File: src/rtl/vram_arbiter.sv
// vram_arbiter
//   Shares a single-port VRAM between the video fetcher and the CPU.
//   Video slots (vRd=1 on a ce) always win: the memory address is driven
//   from vA and writes are blocked. A CPU request is captured in IDLE,
//   waits out any video slots, gets one clean ce period of ACCESS, and is
//   then acknowledged with a single-clock cpuAck pulse in DONE.
//
// Build option:
//   CONTENTION_EN  when defined, cpuCe is held low while a CPU request is
//                  pending in IDLE/WAIT during the contention window (cn=1),
//                  mimicking ULA clock stretching. Those suppressed ce
//                  cycles also count toward stall. When undefined, cpuCe
//                  is simply ce and cn is ignored.
//
// Ports:
//   clock, reset      system clock, asynchronous active-high reset
//   ce                pixel clock enable (shared with the video fetcher)
//   vRd, vA, vD       video fetch slot, fetch address, fetched data
//   cn                contention window from video timing
//   cpuReq, cpuWr     CPU request (held until cpuAck) and write flag
//   cpuA, cpuDi       CPU address within the VRAM page, CPU write data
//   cpuDo, cpuAck     registered read data, one-clock completion pulse
//   cpuCe             CPU clock enable
//   memA, memDi       VRAM address, VRAM read data
//   memDo, memWe      VRAM write data, VRAM write strobe
//   stall             saturating count of ce cycles a CPU request waited

module vram_arbiter (
  input  logic        clock,
  input  logic        reset,
  input  logic        ce,
  input  logic        vRd,
  input  logic [12:0] vA,
  input  logic        cn,
  output logic [7:0]  vD,
  input  logic        cpuReq,
  input  logic        cpuWr,
  input  logic [13:0] cpuA,
  input  logic [7:0]  cpuDi,
  output logic [7:0]  cpuDo,
  output logic        cpuAck,
  output logic        cpuCe,
  output logic [13:0] memA,
  input  logic [7:0]  memDi,
  output logic [7:0]  memDo,
  output logic        memWe,
  output logic [7:0]  stall
);

  typedef enum logic [1:0] {
    S_IDLE   = 2'd0,
    S_WAIT   = 2'd1,
    S_ACCESS = 2'd2,
    S_DONE   = 2'd3
  } state_t;

  state_t      state;
  logic        cap_wr;
  logic [13:0] cap_a;
  logic [7:0]  cap_di;

  logic        ce_block;
  logic        waited;
  logic        stall_inc;

`ifdef CONTENTION_EN
  assign ce_block = cpuReq & cn & ((state == S_IDLE) | (state == S_WAIT));
`else
  logic unused_cn;
  assign unused_cn = cn;
  assign ce_block  = 1'b0;
`endif

  assign cpuCe = ce & ~ce_block;

  // Video owns the bus during its slot; otherwise the captured CPU address
  // stays on memA, so it naturally holds its last value while idle.
  assign memA  = vRd ? {1'b0, vA} : cap_a;
  assign memWe = (state == S_ACCESS) & cap_wr & ~vRd;
  assign memDo = cap_di;

  // A request "waits" on a ce when a video slot blocks it: at capture time,
  // while in WAIT, or when a video slot lands on top of ACCESS. A ce that is
  // both blocked and contended is counted once.
  assign waited = vRd & (((state == S_IDLE) & cpuReq) |
                         (state == S_WAIT) | (state == S_ACCESS));
  assign stall_inc = ce & (waited | ce_block);

  always_ff @(posedge clock or posedge reset) begin
    if (reset) begin
      state  <= S_IDLE;
      cap_wr <= 1'b0;
      cap_a  <= 14'd0;
      cap_di <= 8'd0;
      cpuDo  <= 8'd0;
      cpuAck <= 1'b0;
      vD     <= 8'd0;
      stall  <= 8'd0;
    end else begin
      cpuAck <= 1'b0;

      if (ce && vRd)
        vD <= memDi;

      if (stall_inc && (stall != 8'hFF))
        stall <= stall + 8'd1;

      case (state)
        S_IDLE: begin
          if (ce && cpuReq) begin
            cap_wr <= cpuWr;
            cap_a  <= cpuA;
            cap_di <= cpuDi;
            state  <= vRd ? S_WAIT : S_ACCESS;
          end
        end
        S_WAIT: begin
          if (ce && !vRd)
            state <= S_ACCESS;
        end
        S_ACCESS: begin
          // A video slot colliding with ACCESS simply stretches it.
          if (ce && !vRd) begin
            if (!cap_wr)
              cpuDo <= memDi;
            cpuAck <= 1'b1;
            state  <= S_DONE;
          end
        end
        S_DONE: begin
          state <= S_IDLE;
        end
        default: state <= S_IDLE;
      endcase
    end
  end

endmodule

File: config.mk
export PLATFORM = ihp-sg13g2
export DESIGN_NAME = vram_arbiter
export DESIGN_NICKNAME = d
export VERILOG_FILES = /design/src/rtl/vram_arbiter.sv
export SDC_FILE = /design/constraint.sdc
export NUM_CORES = 1
export LEC_CHECK = 0
export BUFFER_PORTS_ARGS = -buffer_cell sg13g2_buf_2
export CAP_MARGIN = 10
export CELL_PAD_IN_SITES_DETAIL_PLACEMENT = 2
export CELL_PAD_IN_SITES_GLOBAL_PLACEMENT = 2
export CORE_MARGIN = 20
export CORE_UTILIZATION = 36
export DETAILED_ROUTE_END_ITERATION = 10
export MAX_ROUTING_LAYER = Metal4
export PLACE_DENSITY = 0.84
export SLEW_MARGIN = 10
export SYNTH_ARGS = -nofsm -noshare
export SYNTH_HDL_FRONTEND = slang
export SYNTH_SLANG_ARGS = --single-unit
File: constraint.sdc
create_clock -name clock -period 1.9 [get_ports clock]
set_clock_uncertainty 0.05 [all_clocks]
set_input_delay 0.095 -clock clock [delete_from_list [all_inputs] [get_ports clock]]
set_output_delay 0.095 -clock clock [all_outputs]
set_load 0.02 [all_outputs]
File: ihp-sg13g2_excerpts/config.mk
# From ihp-sg13g2/config.mk (excerpt)
# A value set with ?= is a default, which the design's own settings replace.
export DONT_USE_CELLS += \
sg13g2_lgcp_1 \
sg13g2_sighold \
sg13g2_slgcp_1 \
sg13g2_dfrbp_2
export IO_PLACER_V ?= Metal2
export IO_PLACER_H ?= Metal3
export MIN_ROUTING_LAYER    ?= Metal2
export MAX_ROUTING_LAYER    ?= Metal5
File: ihp-sg13g2_excerpts/tech.lef
# From ihp-sg13g2/lef/sg13g2_tech.lef (excerpt)
LAYER Metal1
  TYPE ROUTING ;
  DIRECTION HORIZONTAL ;
  PITCH 0.42 ;
  WIDTH 0.16 ;
END Metal1
LAYER Metal2
  TYPE ROUTING ;
  DIRECTION VERTICAL ;
  PITCH 0.48 ;
  WIDTH 0.20 ;
END Metal2
LAYER Metal3
  TYPE ROUTING ;
  DIRECTION HORIZONTAL ;
  PITCH 0.42 ;
  WIDTH 0.20 ;
END Metal3
LAYER Metal4
  TYPE ROUTING ;
  DIRECTION VERTICAL ;
  PITCH 0.48 ;
  WIDTH 0.20 ;
END Metal4
LAYER Metal5
  TYPE ROUTING ;
  DIRECTION HORIZONTAL ;
  PITCH 0.42 ;
  WIDTH 0.20 ;
END Metal5
# From ihp-sg13g2/lef/sg13g2_stdcell.lef (excerpt)
SITE CoreSite
  CLASS CORE ;
  SIZE 0.48 BY 3.78 ;
END CoreSite
File: ihp-sg13g2_excerpts/setRC.tcl
# From ihp-sg13g2/setRC.tcl (excerpt)
# kohm/um and pF/um, for estimates until the routed wires are extracted.
set_layer_rc -layer Metal2 -resistance 2.53519E-03 -capacitance 1.69121E-04
set_layer_rc -layer Metal3 -resistance 1.54329E-03 -capacitance 1.82832E-04
set_layer_rc -layer Metal4 -resistance 6.31424E-04 -capacitance 1.66454E-04
set_layer_rc -layer Metal5 -resistance 6.84051E-04 -capacitance 8.57431E-05
set_wire_rc -signal -resistance 2.07259E-03 -capacitance 1.73072E-04
set_wire_rc -clock -resistance 2.48603E-03 -capacitance 1.44812E-04
File: ihp-sg13g2_excerpts/cells.lib
/* Excerpt of the cell library that the flow read, with its values unchanged. It holds, for a
   selection of cell families, the type with the most instances after synthesis (run 1). Some cells
   of the worst setup path after synthesis (run 1) are included. Delay tables are given for some
   arcs of that path, cut to the rows and columns near its slews and loads. Of an arc's conditions,
   only those that set its delay on the path are kept. The other tables are samples, cut to their
   first index points. Other cells, attributes and tables are omitted. */
/* ihp-sg13g2/lib/sg13g2_stdcell_typ_1p20V_25C.lib */
library (sg13g2_stdcell_typ_1p20V_25C) {
  delay_model : table_lookup;
  capacitive_load_unit (1,pf);
  leakage_power_unit : "1pW";
  time_unit : "1ns";
  voltage_unit : "1V";
  input_threshold_pct_fall : 50;
  input_threshold_pct_rise : 50;
  nom_temperature : 25;
  nom_voltage : 1.2;
  output_threshold_pct_fall : 50;
  output_threshold_pct_rise : 50;
  slew_lower_threshold_pct_fall : 20;
  slew_lower_threshold_pct_rise : 20;
  slew_upper_threshold_pct_fall : 80;
  slew_upper_threshold_pct_rise : 80;
  operating_conditions (sg13g2_stdcell_typ_1p20V_25C) {
    process : 1;
    temperature : 25;
    voltage : 1.2;
  }
  power_lut_template (POWER_7x7ds1) {
    variable_1 : input_transition_time;
    variable_2 : total_output_net_capacitance;
  }
  lu_table_template (TIMING_DELAY_7x7ds1) {
    variable_1 : input_net_transition;
    variable_2 : total_output_net_capacitance;
  }
  power_lut_template (passive_POWER_7x1ds1) {
    variable_1 : input_transition_time;
  }
  cell (sg13g2_and2_1) {
    area : 9.072;
    pin (X) {
      direction : "output";
      function : "(A*B)";
      max_capacitance : 0.3;
      timing () {
        related_pin : "B";
        timing_sense : positive_unate;
        timing_type : combinational;
        cell_fall (TIMING_DELAY_7x7ds1) {
          index_1 ("0.0186, 0.0966");
          index_2 ("0.001, 0.0234");
          values ( \
            "0.0614448, 0.117965", \
            "0.0973659, 0.155017" \
          );
        }
      }
    }
    pin (A) {
      direction : "input";
      capacitance : 0.00254256;
    }
    pin (B) {
      direction : "input";
      capacitance : 0.00253612;
    }
  }
  cell (sg13g2_buf_4) {
    area : 14.5152;
    pin (X) {
      direction : "output";
      function : "A";
      max_capacitance : 1.2;
      timing () {
        related_pin : "A";
        timing_sense : positive_unate;
        timing_type : combinational;
        cell_fall (TIMING_DELAY_7x7ds1) {
          index_1 ("0.0186, 0.0966, 0.174");
          index_2 ("0.001, 0.0936, 0.156");
          values ( \
            "0.0624446, 0.126646, 0.162059", \
            "0.0998451, 0.165055, 0.200625", \
            "0.124525, 0.191821, 0.227359" \
          );
        }
      }
    }
    pin (A) {
      direction : "input";
      capacitance : 0.00370215;
    }
  }
  cell (sg13g2_dfrbpq_1) {
    area : 48.9888;
    cell_leakage_power : 510.516;
    pin (Q) {
      direction : "output";
      function : "IQ";
      max_capacitance : 0.3;
      timing () {
        related_pin : "CLK";
        timing_sense : non_unate;
        timing_type : rising_edge;
        cell_fall (TIMING_DELAY_7x7ds1) {
          index_1 ("0.0186, 0.0966");
          index_2 ("0.001, 0.0234");
          values ( \
            "0.154285, 0.209118", \
            "0.191894, 0.246853" \
          );
        }
      }
    }
    pin (CLK) {
      direction : "input";
      capacitance : 0.00276968;
      internal_power () {
        rise_power (passive_POWER_7x1ds1) {
          index_1 ("0.0186, 0.0966, 0.174");
          values ( \
            "0.0110468, 0.0106605, 0.0106869" \
          );
        }
      }
    }
    pin (D) {
      direction : "input";
      capacitance : 0.00141962;
    }
    pin (RESET_B) {
      direction : "input";
      capacitance : 0.00508666;
    }
    ff (IQ,IQN) {
      clear : "RESET_B'";
      clocked_on : "CLK";
      next_state : "D";
    }
  }
  cell (sg13g2_inv_1) {
    area : 5.4432;
    cell_leakage_power : 63.0032;
    pin (Y) {
      direction : "output";
      function : "!(A)";
      max_capacitance : 0.3;
    }
    pin (A) {
      direction : "input";
      capacitance : 0.00286745;
    }
  }
  cell (sg13g2_mux2_1) {
    area : 18.144;
    cell_leakage_power : 246.339;
    pin (X) {
      direction : "output";
      function : "(!S*A0)+(S*A1)";
      max_capacitance : 0.3;
      timing () {
        related_pin : "S";
        timing_sense : negative_unate;
        timing_type : combinational;
        when : "(A0 * !A1)";
        cell_fall (TIMING_DELAY_7x7ds1) {
          index_1 ("0.0966, 0.174");
          index_2 ("0.001, 0.0234");
          values ( \
            "0.171992, 0.237997", \
            "0.193266, 0.259153" \
          );
        }
      }
      internal_power () {
        related_pin : "S";
        rise_power (POWER_7x7ds1) {
          index_1 ("0.0186, 0.0966, 0.174");
          index_2 ("0.001, 0.0234");
          values ( \
            "0.00907677, 0.00945737", \
            "0.00898543, 0.00934673", \
            "0.00895423, 0.00924473" \
          );
        }
      }
    }
    pin (A0) {
      direction : "input";
      capacitance : 0.00278055;
    }
    pin (A1) {
      direction : "input";
      capacitance : 0.00288461;
    }
    pin (S) {
      direction : "input";
      capacitance : 0.00505031;
    }
  }
  cell (sg13g2_nor2_1) {
    area : 7.2576;
    cell_leakage_power : 82.9235;
    pin (Y) {
      direction : "output";
      function : "!(A+B)";
      max_capacitance : 0.3;
    }
    pin (A) {
      direction : "input";
      capacitance : 0.00304068;
    }
    pin (B) {
      direction : "input";
      capacitance : 0.00291906;
    }
  }
  cell (sg13g2_nor4_2) {
    area : 21.7728;
    pin (Y) {
      direction : "output";
      function : "!(A+B+C+D)";
      max_capacitance : 0.6;
      timing () {
        related_pin : "C";
        timing_sense : negative_unate;
        timing_type : combinational;
        cell_rise (TIMING_DELAY_7x7ds1) {
          index_1 ("0.0186, 0.0966, 0.174");
          index_2 ("0.001, 0.0468, 0.078");
          values ( \
            "0.0914896, 0.366506, 0.550948", \
            "0.115165, 0.392629, 0.577629", \
            "0.13108, 0.416917, 0.602156" \
          );
        }
      }
    }
    pin (A) {
      direction : "input";
      capacitance : 0.00575888;
    }
    pin (B) {
      direction : "input";
      capacitance : 0.00571716;
    }
    pin (C) {
      direction : "input";
      capacitance : 0.00567206;
    }
    pin (D) {
      direction : "input";
      capacitance : 0.00553397;
    }
  }
  cell (sg13g2_or3_1) {
    area : 12.7008;
    pin (X) {
      direction : "output";
      function : "(A+B+C)";
      max_capacitance : 0.3;
      timing () {
        related_pin : "B";
        timing_sense : positive_unate;
        timing_type : combinational;
        cell_fall (TIMING_DELAY_7x7ds1) {
          index_1 ("0.0186, 0.0966, 0.174");
          index_2 ("0.001, 0.0234");
          values ( \
            "0.128107, 0.203094", \
            "0.156272, 0.231527", \
            "0.177169, 0.254006" \
          );
        }
      }
    }
    pin (A) {
      direction : "input";
      capacitance : 0.00259423;
    }
    pin (B) {
      direction : "input";
      capacitance : 0.00252763;
    }
    pin (C) {
      direction : "input";
      capacitance : 0.00240308;
    }
  }
}
The excerpt's cells in the synthesized netlist (run 1)
{"lib_cell": "mux2_1", "n": 58, "total_area_um2": 1052.4}
{"lib_cell": "dfrbpq_1", "n": 50, "total_area_um2": 2449.4}
{"lib_cell": "nor2_1", "n": 6, "total_area_um2": 43.5}
{"lib_cell": "inv_1", "n": 6, "total_area_um2": 32.7}
{"lib_cell": "and2_1", "n": 4, "total_area_um2": 36.3}
{"lib_cell": "nor4_2", "n": 1, "total_area_um2": 21.8}
{"lib_cell": "buf_4", "n": 1, "total_area_um2": 14.5}
{"lib_cell": "or3_1", "n": 1, "total_area_um2": 12.7}
{"lib_cell": "other types (17)", "n": 37, "total_area_um2": 395.5}
{"lib_cell": "all cells", "n": 164, "total_area_um2": 4058.8}

Worst setup path after synthesis (run 1), arc by arc
OpenSTA, ideal clock, no wires.
{"block": "synth_path_start", "path_kind": "register -> register", "launch_clk_at_ns": 0.0000}
{"lib_cell": "dfrbpq_1", "pins": "CLK -> Q", "edges": "rise -> fall", "in_slew_ns": 0.0000, "load_cap_pF": 0.0199, "arc_delay_ns": 0.1916}
{"lib_cell": "and2_1", "pins": "B -> X", "edges": "fall -> fall", "in_slew_ns": 0.0687, "load_cap_pF": 0.0084, "arc_delay_ns": 0.1034}
{"lib_cell": "or3_1", "pins": "B -> X", "edges": "fall -> fall", "in_slew_ns": 0.0378, "load_cap_pF": 0.0036, "arc_delay_ns": 0.1436}
{"lib_cell": "buf_4", "pins": "A -> X", "edges": "fall -> fall", "in_slew_ns": 0.0361, "load_cap_pF": 0.0233, "arc_delay_ns": 0.0864}
{"lib_cell": "nor4_2", "pins": "C -> Y", "edges": "fall -> rise", "in_slew_ns": 0.0332, "load_cap_pF": 0.0051, "arc_delay_ns": 0.1206}
{"lib_cell": "mux2_1", "pins": "S -> X", "edges": "rise -> fall", "in_slew_ns": 0.1178, "load_cap_pF": 0.0014, "arc_delay_ns": 0.1791}
{"block": "synth_capture", "arrival_time_ns": 0.8244, "required_time_ns": 1.7276, "slack_ns": 0.9031}

==> out/metrics.yaml, run 1 <==
routing:
  num_vias: 1695
  drt_wl_total_um: 9960
  vias_per_cell: 5.521
  wl_per_cell_um: 32.44
  dr.pass1.iters: 3
  drt_iter0_markers: 60
  postRouteAntennaNets: 0
  route.detailed.drc: 0
floorplan:
  fp.dieArea_um2: 21370
  tapCellCount: 0
  boundaryPins: 99
  die_x_um: 146.2
  die_y_um: 146.2
  fp.coreArea_um2: 10780
  num_rows: 27
  start_util_pct: 37.66
sta:
  drv_fanout: 0
  setup_tns_ns: 0
  min_period_ns: 1.143
  fin_crit_sh_pct: 60.17
  drv_slew: 0
  max_slew.worst_pin.slew_ns: 0.2483
  final-hold-violation-count: 0
  fmax_ghz: 0.8747
  final-setup-viol-count: 0
  rsz0062_at_grt: "no"
  max_slew_margin_pct: 90.10
worst_setup_path:
  criticalPathCategory: "reg2reg"
  end_kind: "flop"
  arrival_ns: 1.20
  slowest_stage: "buf_1"
  critPathMaxFanout: 7
  cp.required_ns: 1.96
  path_buf_inv: 1
  path_cells: "nor2_1, and2_1, buf_1, mux2_1"
  crit_family: "simple AND/OR/NAND/NOR gates"
  crit_path_max_incr_delay_ns: 0.25
  start_kind: "flop"
power:
  ir_worst_vdd_uv: 4654
  p_int_mw: 2.706
  cellPowerDensity_nw_per_um2: 659.1
  p_leak_nw: 364.5
  p_sw_share_pct: 25.24
  power.switching_uw: 913.5
  totalPowerFinal_mw: 3.620
  comb_power_share_pct: 28.2
  clockPowerShare_pct: 11.4
  p_seq_share_pct: 60.3
global_route:
  grt_max_degree: 9
  grt_overflow: 0
  grt_antenna_before_repair: 0
  grt_pass1_vias: 1930
  grt_pass1_wl_um: 14320
  grtUsageTotal_pct: 8.460
clock_network:
  htreeDepth: 3
  clkLatencyLatePin_ns: 0.23
  hold_buffers: 11
  cts_setup_buffers: 0
  cts_tree: "built"
  cts_root_buffer: "buf_4"
  clock_path_buffers: 2
  clock-sinks: 50
  cts_buffers: 9
  path_clk_slew_ns: 0.05
  cts_resized: 0
logic_synthesis:
  ys_ff_latch: 50
  netlist_instances: 164
  yosysSeqAreaShare_pct: 60.35
  synthSimpleGateAreaFrac_pct: 7.421
  synth_comb_area_leader: "multiplexers"
  ys_types: 25
  synth_compound_area_share_pct: 2.458
  synth_nets: 214
  yosysWarnings: 1
  synth_area_um2: 4059
  synth_xor_area_share_pct: 0
  muxShareOfSynthArea_pct: 25.93
  syn_avg_cell_area_um2: 24.75
final_layout:
  layout_common_cells: "buf_2, mux2_1, dfrbpq_1, dlygate4sd3_1"
  layout_commonest_cell: "buf_2"
  layout.nets: 353
  area_delta_synth_final_pct: 35.32
  drive_gt1_share_pct: 36.48
  diodes: 0
placed_design:
  port_buffers: 97
  gp_congestion: 0.6900
  dp_hpwl_um: 7496
min_path:
  hp-class: "in2reg"
outcome:
  run_status: "finished clean"
job:
  maxCapViolCount: 0
-- final cells by class --
| class | count | area (µm²) |
|---|---|---|
| Clock buffer | 9 | 130.6 |
| Fill cell | 648 | 5285 |
| Clock inverter | 6 | 32.66 |
| Multi-Input combinational cell | 100 | 1453 |
| Sequential cell | 50 | 2449 |
| Timing Repair Buffer | 136 | 1393 |
| Inverter | 6 | 32.66 |
-- Yosys cell counts, drive strengths merged --
library cell | count | area share [%]
mux2 | 58 | 26
dfrbpq | 50 | 60
buf | 8 | 3.0
nor2 | 7 | 1.3
inv | 6 | 0.80
nand2 | 6 | 1.2
nor3 | 5 | 1.3
o21ai | 5 | 1.1
and2 | 4 | 0.89
nand3 | 3 | 0.67
a21o | 2 | 0.63
a21oi | 2 | 0.45
nand2b | 2 | 0.45
nor2b | 2 | 0.45
a22oi | 1 | 0.27
and3 | 1 | 0.31
nor4 | 1 | 0.54
or3 | 1 | 0.31
-- final timing paths --
path / start / end / slack (ns) / cells after the start
max: state[1] / memDo[4] / 0.76 / 4
min in group asynchronous: reset / memDo[1] / 0.16 / 2
max in group asynchronous: reset / cpuDo[7] / 1.08 / 5
min: cpuA[0] / cap_a[0] / 0.01 / 2
min reg2reg: memDo[3] / memDo[3] / 0.27 / 1
max reg2reg: state[1] / memDo[4] / 0.76 / 4
-- metrics by stage --
stage	hold WS [ns]	utilization [%]	area [µm²]	cells	setup WS, ns
after floorplan	0.1633	-	4059	164	0.6726
after global placement	0.2347	45.66	4921	267	0.7602
after detailed placement	0.2381	45.66	4921	267	0.7445
after CTS	0.0001206	48.84	5264	293	0.7385
after global routing	0.003478	50.96	5492	307	0.6489
final	0.01110	50.96	5492	307	0.7568
-- power groups by stage --
stage | Sequential (mW) | Clock, mW | Combinational (mW)
3_5_place_dp | 2.20 | 0 | 0.993
5_1_grt | 2.22 | 0.472 | 1.10
2_1_floorplan | 2.29 | 0 | 0.477
4_1_cts | 2.18 | 0.432 | 1.01
6_report | 2.18 | 0.414 | 1.02
3_3_place_gp | 2.19 | 0 | 0.961
-- logic make-up after synthesis --
family	after synthesis
and+or+nand+nor	32
DFF	50
AOI/OAI and AO/OA	10
muxes	58
buffers and inverters	14
-- state kept, by name (all words and copies together), names as in the netlist --
register  cells
cap_wr        1
cpuAck        1
stall         8
cpuDo         8
vD            8
state         2
memDo         8
cap_a        14
-- routing by layer --
metal   share of wire (%)  global-route usage, %  routed length (µm)
Metal2                 59                  15.86                5838
Metal3                 41                  9.264                4109
Metal4               0.11                      0                  11
Metal5                  0                      -                   0
(Power assumes the default switching activity.)
==> inputs of run 2 (changes only) <==
--- a/config.mk
+++ b/config.mk
@@ -10,10 +10,10 @@
 export CELL_PAD_IN_SITES_DETAIL_PLACEMENT = 2
 export CELL_PAD_IN_SITES_GLOBAL_PLACEMENT = 2
 export CORE_MARGIN = 20
-export CORE_UTILIZATION = 36
+export CORE_UTILIZATION = 30
 export DETAILED_ROUTE_END_ITERATION = 10
 export MAX_ROUTING_LAYER = Metal4
-export PLACE_DENSITY = 0.84
+export PLACE_DENSITY = 0.74
 export SLEW_MARGIN = 10
 export SYNTH_ARGS = -nofsm -noshare
 export SYNTH_HDL_FRONTEND = slang
==> constraint.sdc (replaced) <==
create_clock -name clock -period 1.01 [get_ports clock]
set_clock_uncertainty 0.05 [all_clocks]
set_input_delay 0.0505 -clock clock [delete_from_list [all_inputs] [get_ports clock]]
set_output_delay 0.0505 -clock clock [all_outputs]
set_load 0.02 [all_outputs]
==> run 2 against run 1 <==
The flow now finishes with violations (setup timing). Clock-buffer cell count unchanged. Maximum frequency grew 12%. Combinational power up 100%. Worst setup slack got worse by 0.77 ns.
==> out/metrics.yaml, run 2 (same netlist as run 1, synthesis figures left out) <==
outcome:
  run_status: "complete, but fails checks"
  violations: "setup timing"
clock_network:
  clock_path_buffers: 2  # unchanged
  clkLatencyLatePin_ns: 0.23  # about the same
  htreeDepth: 3  # unchanged
  cts_root_buffer: "buf_4"
  clock-sinks: 50  # unchanged
  cts_buffers: 9  # unchanged
  path_clk_slew_ns: 0.05  # about the same
  cts_tree: "built"
sta:
  drv_slew: 0  # unchanged
  worst_slack_ns: -0.01093  # -0.7677 ns
  final-setup-viol-count: 2  # +2
  final-hold-violation-count: 0  # unchanged
  fin_crit_sh_pct: 101.1  # +41 points
  max_slew.worst_pin.slew_ns: 0.2534  # +0.005102 ns
  drv_fanout: 0  # unchanged
  fmax_ghz: 0.9795  # +12%
  rsz0062_at_grt: "yes"
  min_period_ns: 1.021  # -0.1223 ns
  max_slew_margin_pct: 89.90  # -0.20 points
  setup_tns_ns: -0.01654  # -0.01654 ns
  holdWs_ns: 0.04882  # +0.03772 ns
power:
  clockPowerShare_pct: 11.4  # about the same
  p_leak_nw: 493.3  # +35%
  p_sw_share_pct: 24.72  # -0.52 points
  power.switching_mw: 1.711  # +87%
  totalPowerFinal_mw: 6.921  # +91%
  p_int_mw: 5.210  # +93%
  ir_worst_vdd_uv: 14410  # +210%
  comb_power_share_pct: 30.1  # +1.9 points
  p_seq_share_pct: 58.4  # -1.9 points
  cellPowerDensity_nw_per_um2: 1187  # +80%
final_layout:
  area_delta_synth_final_pct: 43.72
  diodes: 0  # unchanged
  final_area_um2: 5833  # +6.2%
  layout_common_cells: "buf_2, mux2_1, dfrbpq_1, dlygate4sd3_1, buf_1"
  utilization_pct: 44.47  # -6.5 points
  layout_commonest_cell: "buf_2"
  drive_gt1_share_pct: 39.21  # +2.7 points
  fillCellCount: 819  # +26%
  largest_register: "cap_a"
  layout.nets: 375  # +6.2%
  instances_no_fill: 329  # +7.2%
  largest_reg_flops: 14  # unchanged
global_route:
  grt_pass1_wl_um: 14880  # +3.9%
  grt_pass1_vias: 2020  # +4.7%
  grt_overflow: 0  # unchanged
  grtUsageTotal_pct: 7.880  # -0.58 points
  grt_max_degree: 9  # unchanged
  grt_antenna_before_repair: 0  # unchanged
floorplan:
  num_rows: 30  # +11%
  start_util_pct: 30.94  # -6.7 points
  die_y_um: 156.3  # +6.9%
  die_x_um: 156.3  # +6.9%
  fp.dieArea_um2: 24430  # +14%
  boundaryPins: 99  # unchanged
  tapCellCount: 0  # unchanged
  fp.coreArea_um2: 13120  # +22%
routing:
  drt_iter0_markers: 62  # +3.3%
  drt_wl_total_um: 10000  # +0.43%
  vias_per_cell: 5.195  # -5.9%
  postRouteAntennaNets: 0  # unchanged
  route.detailed.drc: 0  # unchanged
  dr.pass1.iters: 4  # +1
  num_vias: 1709  # +0.83%
  wl_per_cell_um: 30.40  # -6.3%
placed_design:
  dp_hpwl_um: 7614  # +1.6%
  gp_congestion: 0.6299  # -8.7%
  place_area_um2: 5113  # +3.9%
  place_inst: 283  # +6.0%
  port_buffers: 97  # unchanged
  preCtsSetupSlack_ns: -0.02207  # -0.7666 ns
worst_setup_path:
  criticalPathCategory: "reg2reg"
  arrival_ns: 1.09  # -0.11 ns
  critPathMaxFanout: 6  # -1
  start_kind: "flop"
  cp.required_ns: 1.08  # -0.88 ns
  end_kind: "flop"
  ff2ff_setup_slack_ns: -0.01  # -0.77 ns
job:
  maxCapViolCount: 0  # unchanged
min_path:
  hp-class: "in2reg"
run 2: layer usage:
layer	up-vias	GRT usage, %	wire, µm
Metal1	942	-	-
Metal2	761	14.38	5539
Metal3	6	8.931	4368
Metal4	0	0	94
Metal5	-	-	0
run 2: critical path, stage by stage, from the launching register on:
cell      delay [ns]
dfrbpq_2        0.21
and2_1          0.08
or3_2           0.24
nor4_2          0.14
mux2_1          0.19
run 2: power by group through the flow:
stage               clock network, mW  registers (mW)  logic [mW]
finish                          0.791            4.04        2.09
global route                    0.899            4.12        2.27
CTS                             0.834            4.05        2.09
detailed placement                  0            4.08        2.00
global placement                    0            4.06        1.96
floorplan                           0            4.30       0.898
run 2: path summary, 6_finish.rpt:
kind	from	end	depth (start not counted)
worst max-delay path	state[0]	stall[6]	4
worst min register to register	cap_a[7]	cap_a[7]	1
max in group asynchronous	reset	cap_a[1]	4
worst min-delay path	vRd	stall[0]	5
worst max register to register	state[0]	stall[6]	4
min in group asynchronous	reset	state[0]	2
run 2: area by class of cell:
cell class / instances / area, µm² / share of cell area (%)
Sequential cell: 50 / 2453 / 42.05
Inverter: 6 / 34.47 / 0.5910
Clock buffer: 9 / 130.6 / 2.240
Multi-Input combinational cell: 100 / 1471 / 25.23
Timing Repair Buffer: 158 / 1711 / 29.33
Clock inverter: 6 / 32.66 / 0.5599
run 2: what timing repair did:
action,CTS,global route
pin swaps,1,0
resized for setup,3,9
endpoints found under the hold margin,39,0
gates cloned,0,0
hold buffers,31,0
setup buffers,0,0
setup endpoints to repair,8,30
==> inputs of run 3 (changes only) <==
--- a/config.mk
+++ b/config.mk
@@ -9,11 +9,11 @@
 export CAP_MARGIN = 10
 export CELL_PAD_IN_SITES_DETAIL_PLACEMENT = 2
 export CELL_PAD_IN_SITES_GLOBAL_PLACEMENT = 2
-export CORE_MARGIN = 20
 export CORE_UTILIZATION = 30
 export DETAILED_ROUTE_END_ITERATION = 10
 export MAX_ROUTING_LAYER = Metal4
 export PLACE_DENSITY = 0.74
+export SKIP_LAST_GASP = 1
 export SLEW_MARGIN = 10
 export SYNTH_ARGS = -nofsm -noshare
 export SYNTH_HDL_FRONTEND = slang
==> run 3 against run 2 <==
The flow still finishes with violations (setup timing). Clock power rose by 2%. Via count up 0.41%. Worst hold slack worse by 0.023 ns. Critical path type unchanged. Critical endpoint is now stall[2]. Largest power group unchanged. Highest routed layer is now Metal3.
==> out/metrics.yaml, run 3 (same netlist as run 1, synthesis figures left out) <==
final_layout:
  utilization_pct: 44.52  # +0.055 points
  layout_commonest_cell: "buf_2"
  layout_common_cells: "buf_2, mux2_1, dfrbpq_1, dlygate4sd3_1, buf_1"
  area_delta_synth_final_pct: 43.90
  instances_no_fill: 329  # unchanged
  seqCellArea_um2: 2453  # unchanged
  largest_reg_flops: 14  # unchanged
  diodes: 0  # unchanged
  largest_register: "cap_a"
  multiInputGateArea_um2: 1475  # +0.25%
  fillCellCount: 820  # +0.12%
  layout.nets: 375  # unchanged
  drive_gt1_share_pct: 39.51  # +0.30 points
global_route:
  grtUsageTotal_pct: 8.259  # +0.38 points
  grt_overflow: 0  # unchanged
  grt_max_degree: 9  # unchanged
  grt_antenna_before_repair: 0  # unchanged
  grt_pass1_vias: 2098  # +3.9%
  grt_pass1_wl_um: 15240  # +2.4%
floorplan:
  num_rows: 30  # unchanged
  boundaryPins: 99  # unchanged
  die_y_um: 151.3  # -3.2%
  fp.dieArea_um2: 22900  # -6.3%
  tapCellCount: 0  # unchanged
  start_util_pct: 30.94  # unchanged
  fp.coreArea_um2: 13120  # unchanged
  die_x_um: 151.3  # -3.2%
routing:
  num_vias: 1716  # +0.41%
  postRouteAntennaNets: 0  # unchanged
  vias_per_cell: 5.216  # +0.41%
  drt_iter0_markers: 49  # -21%
  dr.pass1.iters: 3  # -1
  route.detailed.drc: 0  # unchanged
  wl_per_cell_um: 30.17  # -0.77%
  drt_wl_total_um: 9926  # -0.77%
sta:
  final-hold-violation-count: 0  # unchanged
  worst_slack_ns: -0.02388  # -0.01295 ns
  rsz0062_at_grt: "yes"
  setup_tns_ns: -0.03653  # -0.01999 ns
  min_period_ns: 1.034  # +0.01295 ns
  holdWs_ns: 0.02566  # -0.02316 ns
  drv_fanout: 0  # unchanged
  fmax_ghz: 0.9672  # -1.3%
  drv_slew: 0  # unchanged
  max_slew.worst_pin.slew_ns: 0.2719  # +0.01851 ns
  max_slew_margin_pct: 89.16  # -0.74 points
  fin_crit_sh_pct: 102.4  # +1.3 points
  final-setup-viol-count: 3  # +1
clock_network:
  path_clk_slew_ns: 0.05  # about the same
  clock_path_buffers: 2  # unchanged
  htreeDepth: 3  # unchanged
  clkLatencyLatePin_ns: 0.23  # about the same
  clock-sinks: 50  # unchanged
  cts_buffers: 9  # unchanged
  cts_root_buffer: "buf_4"
  cts_tree: "built"
outcome:
  violations: "setup timing"
  run_status: "complete, but fails checks"
placed_design:
  port_buffers: 97  # unchanged
  gp_congestion: 0.6700  # +6.4%
  dp_hpwl_um: 7197  # -5.5%
  place_inst: 279  # -1.4%
job:
  maxCapViolCount: 0  # unchanged
worst_setup_path:
  criticalPathCategory: "reg2reg"
  cp.required_ns: 1.08  # about the same
  reg2regPathDepth: 5  # +1
  arrival_ns: 1.11  # +0.02 ns
  start_kind: "flop"
  critPathMaxFanout: 6  # unchanged
  end_kind: "flop"
power:
  totalPowerFinal_mw: 6.958  # +0.52%
  cellPowerDensity_nw_per_um2: 1191  # +0.40%
  p_leak_nw: 494.3  # +0.21%
  ir_worst_vdd_uv: 25380  # +76%
min_path:
  hp-class: "in2async"
run 3: path summary, 6_finish.rpt:
kind	startpoint	to	slack (ns)
max in group asynchronous	reset	cap_a[10]	0.54
worst max register to register	state[0]	stall[2]	-0.02
worst min register to register	cap_a[5]	cap_a[5]	0.27
worst max-delay path	state[0]	stall[2]	-0.02
worst min-delay path	reset	cpuAck	0.03
min in group clock	vRd	state[0]	0.05
run 3: area by class of cell:
cell class                      instances  area share, %
Multi-Input combinational cell        100          25.26
Clock buffer                            9          2.237
Sequential cell                        50          42.00
Timing Repair Buffer                  158          29.36
Inverter                                6         0.5902
Clock inverter                          6         0.5592
run 3: stage by stage:
step / setup slack [ns] / cell area (µm²)
after floorplan: 0.01311 / 4061
after global placement: -0.01644 / 5064
after detailed placement: -0.07861 / 5064
after CTS: -0.03621 / 5779
after global routing: -0.05896 / 5841
final: -0.02388 / 5841
run 3: worst max-delay path: stages (launching register included):
cell      delay (ns)
dfrbpq_2        0.20
and2_1          0.08
or3_2           0.24
buf_1           0.09
nor2_1          0.07
mux2_1          0.18
run 3: timing repair:
item	in CTS	in global routing
hold endpoints to repair	39	0
gates resized for setup	6	8
setup endpoints to repair	23	47
hold buffers	31	0
pin swaps	2	9
setup buffers	3	1
run 3: routing by layer:
layer / up-vias / global-route usage (%) / wire, µm
Metal1: 943 / - / -
Metal2: 773 / 15.36 / 5607
Metal3: 0 / 9.138 / 4318
Metal4: 0 / 0 / 0
Metal5: - / - / 0
run 3: report_power, final:
group	switching, mW	internal, mW
logic	0.994	1.11
clock network	0.456	0.347
registers	0.294	3.76
total	1.74	5.21
